## src/rtl/knn_pkg.sv

```systemverilog
// rtl/knn_pkg.sv - shared FSM state, slot record and vote-width helper for the k-NN classifier
package knn_pkg;

  localparam int MAX_W      = 32;
  localparam int MAX_TYPE_W = 8;

  typedef enum logic [1:0] {
    COLLECT,
    COUNT,
    SELECT,
    RESULT
  } state_t;

  // Fields are sized for the widest supported build; narrower builds zero-extend.
  typedef struct packed {
    logic                  valid;
    logic [MAX_W-1:0]      distance;
    logic [MAX_TYPE_W-1:0] cls;
  } slot_t;

  function automatic int vote_w(input int k);
    return $clog2(k + 1);
  endfunction

endpackage

```

## src/rtl/knn_topk_buffer.sv

```systemverilog
// rtl/knn_topk_buffer.sv - K-entry ascending-distance buffer with single-cycle stable insertion
module knn_topk_buffer
  import knn_pkg::*;
#(
  parameter int W      = 16,
  parameter int TYPE_W = 2,
  parameter int K      = 5
) (
  input  logic              clk,
  input  logic              rst,
  input  logic              clear,
  input  logic              insert,
  input  logic [W-1:0]      in_distance,
  input  logic [TYPE_W-1:0] in_type,
  output slot_t             slots [K]
);

  slot_t          fresh;
  slot_t          nxt [K];
  logic [K-1:0]   lt;

  always_comb begin
    fresh          = '0;
    fresh.valid    = 1'b1;
    fresh.distance = MAX_W'(in_distance);
    fresh.cls      = MAX_TYPE_W'(in_type);
  end

  // Strict less-than puts a new sample behind equal distances; with every slot
  // full and no lt set, the sample simply falls off the end.
  for (genvar i = 0; i < K; i++) begin : g_slot
    assign lt[i] = !slots[i].valid || (fresh.distance < slots[i].distance);
    if (i == 0) begin : g_head
      assign nxt[i] = lt[i] ? fresh : slots[i];
    end else begin : g_tail
      assign nxt[i] = !lt[i] ? slots[i] : (lt[i-1] ? slots[i-1] : fresh);
    end
  end

  always_ff @(posedge clk or negedge rst) begin
    if (!rst) begin
      for (int i = 0; i < K; i++) slots[i] <= '0;
    end else if (clear) begin
      for (int i = 0; i < K; i++) slots[i] <= '0;
    end else if (insert) begin
      for (int i = 0; i < K; i++) slots[i] <= nxt[i];
    end
  end

endmodule

```

## src/rtl/knn_topk_classifier.sv

```systemverilog
// rtl/knn_topk_classifier.sv - streaming k-nearest-neighbour majority vote classifier
// Optional KNN_TIE_NEAREST_EN: vote ties go to the class owning the nearest slot.
module knn_topk_classifier
  import knn_pkg::*;
#(
  parameter int W      = 16,
  parameter int TYPE_W = 2,
  parameter int K      = 5
) (
  input  logic                 clk,
  input  logic                 rst,
  input  logic                 in_valid,
  output logic                 in_ready,
  input  logic [W-1:0]         in_distance,
  input  logic [TYPE_W-1:0]    in_type,
  input  logic                 in_last,
  output logic                 out_valid,
  input  logic                 out_ready,
  output logic [TYPE_W-1:0]    out_type,
  output logic [vote_w(K)-1:0] out_votes
);

  localparam int NUM_TYPES = 1 << TYPE_W;
  localparam int VW        = vote_w(K);
  localparam int SW        = (K > 1) ? $clog2(K) : 1;

  state_t              state, state_nxt;
  logic                armed;
  logic [SW-1:0]       slot_idx;
  logic [TYPE_W-1:0]   cls_idx;
  logic [VW-1:0]       counts [NUM_TYPES];
  slot_t               slots [K];
  slot_t               cur;
  logic [TYPE_W-1:0]   cur_cls;
  logic                unused_cur_bits;
  logic                accept, clear, slot_done, cls_done, take;
`ifdef KNN_TIE_NEAREST_EN
  logic [SW-1:0]       near [NUM_TYPES];
  logic [SW-1:0]       best_near;
`endif

  // armed keeps in_ready low until the first edge after reset release.
  assign in_ready  = armed && (state == COLLECT);
  assign accept    = in_valid && in_ready;
  assign clear     = out_valid && out_ready;
  assign cur       = slots[slot_idx];
  assign cur_cls   = cur.cls[TYPE_W-1:0];
  assign unused_cur_bits = ^cur;
  assign slot_done = (slot_idx == SW'(K - 1));
  assign cls_done  = (cls_idx == {TYPE_W{1'b1}});

  knn_topk_buffer #(
    .W      (W),
    .TYPE_W (TYPE_W),
    .K      (K)
  ) u_buffer (
    .clk         (clk),
    .rst         (rst),
    .clear       (clear),
    .insert      (accept),
    .in_distance (in_distance),
    .in_type     (in_type),
    .slots       (slots)
  );

  always_ff @(posedge clk or negedge rst) begin
    if (!rst) state <= COLLECT;
    else      state <= state_nxt;
  end

  always_comb begin
    state_nxt = state;
    case (state)
      COLLECT: if (accept && in_last) state_nxt = COUNT;
      COUNT:   if (slot_done)         state_nxt = SELECT;
      SELECT:  if (cls_done)          state_nxt = RESULT;
      RESULT:  if (out_ready)         state_nxt = COLLECT;
      default:                        state_nxt = COLLECT;
    endcase
  end

  // Class 0 always seeds the scan; later classes must strictly beat it.
  always_comb begin
    take = (cls_idx == '0) || (counts[cls_idx] > out_votes);
`ifdef KNN_TIE_NEAREST_EN
    if ((counts[cls_idx] == out_votes) && (counts[cls_idx] != '0) &&
        (near[cls_idx] < best_near))
      take = 1'b1;
`endif
  end

  always_ff @(posedge clk or negedge rst) begin
    if (!rst) begin
      armed     <= 1'b0;
      slot_idx  <= '0;
      cls_idx   <= '0;
      out_valid <= 1'b0;
      out_type  <= '0;
      out_votes <= '0;
      for (int c = 0; c < NUM_TYPES; c++) counts[c] <= '0;
`ifdef KNN_TIE_NEAREST_EN
      for (int c = 0; c < NUM_TYPES; c++) near[c] <= '0;
      best_near <= '0;
`endif
    end else begin
      armed <= 1'b1;
      case (state)
        COUNT: begin
          if (cur.valid) begin
            counts[cur_cls] <= counts[cur_cls] + VW'(1);
`ifdef KNN_TIE_NEAREST_EN
            // Slots are ascending, so the first hit per class is its nearest.
            if (counts[cur_cls] == '0) near[cur_cls] <= slot_idx;
`endif
          end
          slot_idx <= slot_done ? '0 : slot_idx + SW'(1);
        end
        SELECT: begin
          if (take) begin
            out_type  <= cls_idx;
            out_votes <= counts[cls_idx];
`ifdef KNN_TIE_NEAREST_EN
            best_near <= near[cls_idx];
`endif
          end
          cls_idx <= cls_idx + TYPE_W'(1);
          if (cls_done) out_valid <= 1'b1;
        end
        RESULT: begin
          if (out_ready) begin
            out_valid <= 1'b0;
            for (int c = 0; c < NUM_TYPES; c++) counts[c] <= '0;
          end
        end
        default: ;
      endcase
    end
  end

endmodule

```

## config.mk

```make
export PLATFORM = ihp-sg13g2
export DESIGN_NAME = knn_topk_classifier
export DESIGN_NICKNAME = d
export VERILOG_FILES = /design/src/rtl/knn_pkg.sv /design/src/rtl/knn_topk_buffer.sv /design/src/rtl/knn_topk_classifier.sv
export SDC_FILE = /design/constraint.sdc
export NUM_CORES = 1
export LEC_CHECK = 0
export ABC_AREA = 1
export BUFFER_PORTS_ARGS = -buffer_cell sg13g2_buf_2
export CAP_MARGIN = 20
export CORE_MARGIN = 17
export CORE_UTILIZATION = 58
export CTS_BUF_LIST = sg13g2_buf_2
export DETAILED_ROUTE_END_ITERATION = 10
export PLACE_DENSITY_LB_ADDON = 0.15
export RECOVER_POWER = 50
export SYNTH_ARGS = -nofsm -noshare
export SYNTH_HDL_FRONTEND = slang
export SYNTH_SLANG_ARGS = --single-unit
```

## constraint.sdc

```tcl
create_clock -name clk -period 1.6 [get_ports clk]
set_input_delay 0.4 -clock clk [delete_from_list [all_inputs] [get_ports clk]]
set_output_delay 0.4 -clock clk [all_outputs]
set_load 0.005 [all_outputs]
```

==> results of run 1 <==
-- tightest hold or removal path, delay by kind of cell --
kind	cells	cell delay, ns
AO/OA/AOI/OAI	1	0.04
buffers and inverters	1	0.08
AND/OR/NAND/NOR	1	0.05
-- power by group --
group	switching [mW]	internal, mW
combinational	3.19	2.62
clock	0.842	0.614
sequential	0.608	5.70
total	4.64	8.93
-- placed cells by master, fill, tap and decap left out, types with 5 or more instances in the layout --
cell type  synthesis  final
inv_1            110    111
nand4_1           23     23
buf_8             33     38
a21oi_1           20     19
nor2_1            72     65
dfrbpq_1         121    103
inv_4              6      5
o21ai_1           52     52
nand2b_1           7      7
nor4_2             3      5
nand3_1           81     81
dfrbpq_2           0     18
nor2b_1           22     21
inv_8              3      5
buf_2              8    115
nand2_2           28    133
buf_1             19    187
inv_2             11     16
a22oi_1           39     39
nor3_2             1      5
nor2_2             8     15
buf_4              8      9
a221oi_1          12     12
nand2_1          486    381
-- metal layers --
| metal | part of all wire [%] | routed length, um | track usage [%] |
|---|---|---|---|
| Metal2 | 51 | 16700 | 25.6 |
| Metal4 | 3.6 | 1160 | 0.0686 |
| Metal3 | 45 | 14600 | 18.2 |
| Metal5 | 0.080 | 26 | 0 |
-- final timing paths --
kind,start,to,depth (start not counted)
max,slot_idx[0]$_DFFE_PN0P_,counts[11]$_DFFE_PN0P_,17
min,in_distance[5],u_buffer.slots[177]$_DFFE_PN0P_,3
max reg2reg,slot_idx[0]$_DFFE_PN0P_,counts[11]$_DFFE_PN0P_,17
min reg2reg,out_type[0]$_DFFE_PN0P_,out_type[0]$_DFFE_PN0P_,2
max in group asynchronous,rst,u_buffer.slots[99]$_DFFE_PN0P_,3
min in group asynchronous,rst,u_buffer.slots[64]$_DFFE_PN0P_,1
-- state kept, by name (all words and copies together) (netlist names) --
signal,count
cls_idx,2
u_buffer.slots,95
armed,1
state,2
out_votes,3
out_valid,1
slot_idx,3
out_type,2
counts,12
-- layout make-up --
| cell class | instances | area [um2] |
|---|---|---|
| timing repair buffer | 303 | 3120 |
| fill | 1293 | 7520 |
| tie | 1 | 7.26 |
| clock buffer | 49 | 445 |
| inverter | 130 | 827 |
| multi-input combinational | 883 | 7850 |
| sequential | 121 | 5960 |
| clock inverter | 7 | 38.1 |
-- timing repair --
action,in CTS,in global routing
hold buffers,0,0
resized for setup,8,188
pin swaps,2,52
endpoints found under the setup margin,39,106
setup buffers,3,29
gates cloned,0,0
-- kinds of logic after synthesis --
kind of cell | Yosys count | synth area share, %
buffers and inverters | 201 | 13.3
and+or+nand+nor | 750 | 39.0
AOI/OAI and AO/OA | 127 | 8.51
xor gates and xnor gates | 6 | 0.567
other | 1 | 0.0473
DFF | 121 | 38.6
==> results.md, run 1 <==
Status:
- The run finished, with violations left.
- The checks that failed: max-fanout violations, negative setup slack.

Critical path:
- The worst register-to-register path has a setup slack of -0.002 ns.
- The number of buffers and inverters on the critical path is 5.
- The critical path goes through buf_2 -> nand2_2 -> inv_4 -> a22oi_1 -> nand2_1 -> a22oi_1 -> buf_1 -> nand2_2 -> nor2_2 -> nor2_1 -> nand2_2 -> inv_4 -> nor2_2 -> xnor2_1 -> buf_1 -> nand2_1 -> o21ai_1.
- The critical path launch point type is a flop.
- The category of the critical setup timing path is flop to flop.
- The largest delay contributor family on the critical path is simple AND/OR/NAND/NOR gates.
- On the critical path, the stage with the largest delay is an instance of dfrbpq_2.
- At the worst endpoint, the arrival time is about 1.9 ns.
- Along the worst path, the maximum fanout reaches 5.
- In this design, the stage delay of the slowest critical-path cell is between 0.2 and 0.25 ns.
- The cell repeated most along the worst path is nand2_2.
- STA puts the critical path data required time at 1.89 ns.
- The critical path endpoint category is a flop.

Timing:
- The timing-limited maximum frequency is about 620 MHz.
- The number of max-fanout violations in the final report was 1.
- The max-slew violation total from the final report is 0.
- For the pin with the worst max-slew slack, the measured transition is 0.260 ns.
- The clock skew after layout is around 0.033 ns.
- The worst-case headroom to the max-slew limit is about nine tenths.
- The hold violation count in the final report is 0.
- Setup repair after global routing could not meet its margin everywhere.
- Setup violations remaining at the end of the flow were counted as 1.
- The worst setup slack after layout is -0.00193 ns.
- The tightest hold path in the finished design has a slack of between 0.15 and 0.2 ns.
- The time the worst path needs with I/O delays and setup is 1.60 ns.
- The final worst-path cycle share is 100%.
- The post-route setup TNS is -0.00193 ns.

Yosys:
- The synthesized instance count is between 1000 and 1500.
- The most instantiated flip-flop cell in the synthesis netlist is dfrbpq_1.
- Of the synthesized area, sequential elements account for between 30 and 40%.
- After synthesis, the cell types taking the most area are dfrbpq_1, nand2_1, buf_8.
- In the synthesized netlist, the cells that appear most often are nand2_1, dfrbpq_1, inv_1.
- For this run, the number of Yosys warnings is 1.
- The synthesized design devotes to its leading area cell type between 30% and 40% of total area.
- Of all cell types, the one taking the most synthesized area is dfrbpq_1.
- The cell with the most instances after synthesis is nand2_1.
- Counting flops and latches in the post-synthesis netlist gives 121.
- In this run the cell area of the synthesized design comes to approximately 15000 um2.
- The count of unique library cells instantiated by Yosys is 34.
- The synthesized area per cell is between 10 and 15 um2.
- The post-synthesis net count is between 1000 and 1500.

Clocking:
- The CTS clock-pin slew for the worst setup and hold paths is ~0.050 ns.
- CTS saw 121 sinks.
- The clock root buffer master is buf_2.
- The maximum count of clock buffers along a single path is 3.
- The worst-skew pair later-pin latency is about 0.45 ns.
- The total CTS buffers is about 50.
- The TritonCTS clock tree is built.
- The H-tree was split into 5 levels.

Placement:
- The count of input and output buffers is 29.
- After detailed placement, the total cell area comes to roughly 17000 um2.
- After legalization and detailed placement, the total HPWL measured 24400 um.
- Once placement completed, the tool counted placed cells totaling around 1400.
- At the placement stage, the worst setup path has a slack of -0.516 ns.
- The routability-driven placement congestion ratio is roughly 0.46.

Floorplan:
- The area of the core is between 20000 and 30000 um2.
- The number of cell rows is 42.
- The area of the die is between 30000 and 40000 um2.
- The initial core utilization is about three fifths.
- The horizontal extent of the die is just under 200 um.
- The height of the chip is ~200 um.
- The number of well taps is 0.
- In this run the count of I/O pins placed on the die edge is 30.

Detailed routing:
- The detailed-router iteration count before antenna repair is 7.
- Summing over every cut layer, the via total after detailed routing is roughly 8600.
- The average routed wire per standard cell is about 22 um.
- After detailed routing, the number of vias per cell comes to ~5.7.
- The count of unresolved DRC violations after routing is 0.
- For this block, the initial DRC count from the detailed router was between 500 and 600.
- After detailed routing, the total wire length is approximately 32000 um.
- The count of nets left with antenna violations once routing finished came out at 0.

Pwr:
- The maximum vdd drop is 16.1 mV.
- The leakage power total is approximately 570 nW.
- Total power for the finished layout comes to about 14 mW.
- For this design the ratio of total power to cell area is 744 nW/um2.

Final layout:
- The net count of the finished layout is 1512.
- The cell area after layout is between 15000 and 20000 um2.
- The repair_antennas step left the layout with diodes totalling 0.
- In the final layout, the share of cells above drive strength 1 is between 20% and 30%.
- After the flow finishes, the layout carries non-filler instances totaling roughly 1500.
- The growth of design area from synthesis to finish is 18.8%.
- The utilization after layout is a little over two thirds.

Flow run:
- The number of violations of the max-capacitance limit is 0.

GRT:
- The number of global-route vias before repair is between 8000 and 9000.
- The number of antenna violations at the first check in global routing is 0.
- The first global-routing pass estimated 50000 um of wire.
- The aggregate global-route resource usage is between 10% and 20%.
- Entering global routing, the biggest net connects 17 pins.
- Global routing finished with a remaining overflow of 0.

Min path:
- The path class of the tightest hold or removal check is primary input to flop.
No activity file was read; power rests on OpenSTA's default activity.
==> run 2: changes to the inputs <==
clock period = 1.3 ns   (was 1.6 ns; I/O delays follow)
==> run 2 against run 1 <==
  * The flow still finishes with violations (max-fanout violations, negative setup slack)
  * First-iteration DRC count down 2.9%
  * Clock power up 22%
  * Critical path depth down 3
  * Setup slack worse by 0.26 ns
  * Die area unchanged
  * Clock-buffer cell count unchanged
  * Power up 33%
  * Wire length up 5.7%
==> results.md, run 2 (synthesis results as in run 1) <==
Min path:
- The path with the worst hold slack has its endpoint at u_buffer.slots[204]$_DFFE_PN0P_.
- The worst hold path belongs to the class primary input to flop.
- In this run the most critical hold path is launched from in_valid.
- The number of stages on the worst hold path is 3 (unchanged).

Status:
- The run finished, with violations left.
- The checks that failed: max-fanout violations, negative setup slack.

Placement:
- The count of input and output buffers was 29 (unchanged).
- The routability-driven placement congestion ratio is 0.464 (+0.65%).
- The minimum setup slack after placement was -0.574 ns (-0.0579 ns).
- The detailed placement HPWL is 24600 um (+0.91%).
- The count of placed standard cells including taps came to 1498 (+6.2%).

Timing:
- The final setup violation count is 106 (+105).
- The clock skew after layout is 0.0327 ns (-0.000737 ns).
- The actual transition at the worst max-transition pin is 0.253 ns (-0.00710 ns).
- The timing-limited maximum frequency is 642 MHz (+2.8%).
- The final worst hold slack was 0.111 ns (-0.0611 ns).
- The worst setup slack after layout is -0.258 ns (-0.257 ns).
- The number of max-fanout violations in the final report was 1 (unchanged).
- The max-slew violation total from the final report came to 0 (unchanged).
- The hold violation count in the final report is 0 (unchanged).
- The worst-case headroom to the max-slew limit is 89.9% (+0.28 points).
- The final worst-path cycle share came to 120% (+20 points).
- The time the worst path needs with I/O delays and setup was 1.56 ns (-0.0434 ns).
- Setup repair after global routing could not meet its margin everywhere.

Detailed routing:
- The detailed-router iteration count before antenna repair is 5 (-2).
- The total length of routed wires is 34300 um (+5.7%).
- The violation count after the first detailed-route iteration is 496 (-2.9%).
- The count of unresolved DRC violations after routing is 0 (unchanged).
- The Metal4 layer wire length in the routed design is 2040 um (+77%).
- The wire length on Metal2 came to 18800 um (+13%).
- The routed wire length on Metal3 is 13400 um (-8.0%).
- The post-detailed-route count of antenna-violating nets is 0 (unchanged).
- The average routed wire per standard cell is 21.5 um (-1.1%).
- The count of vias placed by the detailed router was 9046 (+5.4%).
- The mean number of vias per cell is 5.66 (-1.4%).
- In this run the top signal layer used is Metal5.

Final layout:
- The most frequent standard cell in the layout excluding fill and tap cells is nand2_2.
- The utilization after layout was 77.7% (+6.9 points).
- The growth of design area from synthesis to finish is 30.4%.
- The top cell types in the final layout, fill and taps aside, are nand2_2, buf_1, nand2_1, buf_2, inv_1.
- The register name with the most flops is u_buffer.slots.
- The antenna cell count is 0 (unchanged).
- The fraction of layout cells with a size suffix above 1 was 36.4% (+11 points).
- In the final layout, the registers with the most flip-flops are u_buffer.slots (95), counts (12).
- The post-layout net count is 1616 (+6.9%).
- The flip-flop count of the largest register, all copies and words added is 95 (unchanged).
- The count of fill cells added during filler insertion is 1166 (-9.8%).
- The post-layout instance count excluding filler cells is 1598 (+7.0%).

Pwr:
- The power per unit of standard cell area is 904 nW/um2 (+22%).
- The clock network fraction of total power came to 9.8% (-0.9 points).
- The maximum vdd drop is 26.9 mV (+67%).
- The cell-internal power was 11.8 mW (+32%).
- The leakage power total is 502 nW (-12%).
- The overall power after layout came to 18.1 mW (+33%).
- The part of the power in registers is 42.4% (-4.0 points).
- The combinational fraction of design power was 47.7% (+4.9 points).
- The switching power is 6.31 mW (+36%).
- The proportion of total power due to net switching is 34.9% (+0.64 points).

Clocking:
- The maximum count of clock buffers along a single path came to 3 (unchanged).
- TritonCTS built the clock tree.
- The worst-skew pair later-pin latency is 0.44 ns (about the same).
- The H-tree level count is 5 (unchanged).
- The number of sinks driven by the clock tree was 121 (unchanged).
- The CTS clock-pin slew for the worst setup and hold paths is 0.07 ns (+0.02 ns).
- The number of hold buffers added after CTS is 0 (unchanged).
- The clock root buffer master is buf_2.
- The total CTS buffers was 49 (unchanged).

Critical path:
- The worst path required time is 1.59 ns (-0.30 ns).
- In this run the critical register-to-register path is captured at counts[5]$_DFFE_PN0P_.
- The critical path endpoint category is a flop.
- In this run the critical register-to-register path is launched from slot_idx[0]$_DFFE_PN0P_.
- The worst reg2reg path depth is 14 (-3).
- The data arrival time of the worst path was 1.84 ns (-0.05 ns).
- The critical path launch point type is a flop.
- The setup path with the least slack is of type flop to flop.
- The setup slack of the most critical reg-to-reg path is -0.26 ns (-0.26 ns).
- The highest net fanout along the worst path was 5 (unchanged).

Floorplan:
- The top-level I/O count is 30 (unchanged).
- The initial core utilization was 59.6% (unchanged).
- The area of the die is 38700 um2 (unchanged).
- The number of well taps is 0 (unchanged).
- The number of cell rows is 42 (unchanged).
- The horizontal extent of the die came to 197 um (unchanged).
- The height of the chip came to 197 um (unchanged).
- The area of the core is 25800 um2 (unchanged).

GRT:
- The aggregate global-route resource usage was 11.4% (+0.59 points).
- The total overflow reported by the global router is 0 (unchanged).
- The number of global-route vias before repair came to 8670 (+4.3%).
- The number of antenna violations at the first check in global routing is 0 (unchanged).
- The maximum number of pins on one net before global-route repair was 17 (unchanged).
- The global-route wire length before repair came to 53400 um (+6.9%).

Flow run:
- The number of violations of the max-capacitance limit came to 0 (unchanged).
## run 2: cell types whose count changed in the layout (fill, tap and decap cells not counted), sizes merged
cell         delta
buf           +103
dlygate4sd3     +1
## run 2: power groups by stage
stage | clock network (mW) | registers (mW) | logic [mW]
after detailed placement | 0 | 7.67 | 6.47
final | 1.78 | 7.68 | 8.64
after global routing | 1.99 | 7.77 | 9.46
after CTS | 1.77 | 7.63 | 7.41
after floorplan | 0 | 7.56 | 4.72
after global placement | 0 | 7.66 | 6.31
## run 2: critical path, cell delays in order, from the launching register on
cell and delay (ns):
dfrbpq_2 0.25, nor2_2 0.11, buf_1 0.10, nand2_2 0.05, inv_2 0.04, a22oi_1 0.13, inv_2 0.07, buf_1 0.08
nand3_1 0.08, o21ai_1 0.06, nor2b_2 0.06, nor2_2 0.06, xnor2_1 0.19, nand2_1 0.10, o21ai_1 0.04
## run 2: stage by stage
step / area, um2 / TNS (ns)
floorplan: 15700 / -20.89
global route: 20000 / -33.25
global placement: 17500 / -44.57
detailed placement: 17500 / -48.71
finish: 20000 / -21.08
CTS: 19100 / -18.00
## run 2: repair_timing
item	in CTS	in global routing
resized for setup	191	197
endpoints found under the setup margin	107	112
setup buffers	37	22
endpoints found under the hold margin	0	0
pin swaps	80	103
## run 2: area by class of cell
cell class / instances / area (um2) / share of cell area [%]
Clock buffer: 49 / 445 / 2.22
Sequential cell: 121 / 5960 / 29.8
Multi-Input combinational cell: 883 / 8530 / 42.6
Timing Repair Buffer: 407 / 4210 / 21.0
Inverter: 130 / 829 / 4.14
Clock inverter: 7 / 38.1 / 0.190
Tie cell: 1 / 7.26 / 0.0363
## run 2: worst max path at each step
stage	from	to	slack (ns)
after global placement	in_distance[0]	u_buffer.slots[146]$_DFFE_PN0P_	-0.53
after detailed placement	in_distance[0]	u_buffer.slots[144]$_DFFE_PN0P_	-0.57
after CTS	slot_idx[0]$_DFFE_PN0P_	counts[11]$_DFFE_PN0P_	-0.25
after floorplan	in_distance[2]	u_buffer.slots[81]$_DFFE_PN0P_	-0.28
after global routing	slot_idx[0]$_DFFE_PN0P_	counts[5]$_DFFE_PN0P_	-0.38
final	slot_idx[0]$_DFFE_PN0P_	counts[5]$_DFFE_PN0P_	-0.26
## run 2: routing by layer
metal,up-vias,GRT usage [%]
Metal1,4688,-
Metal2,4019,30.1
Metal3,331,16.7
Metal4,8,0.297
Metal5,-,0
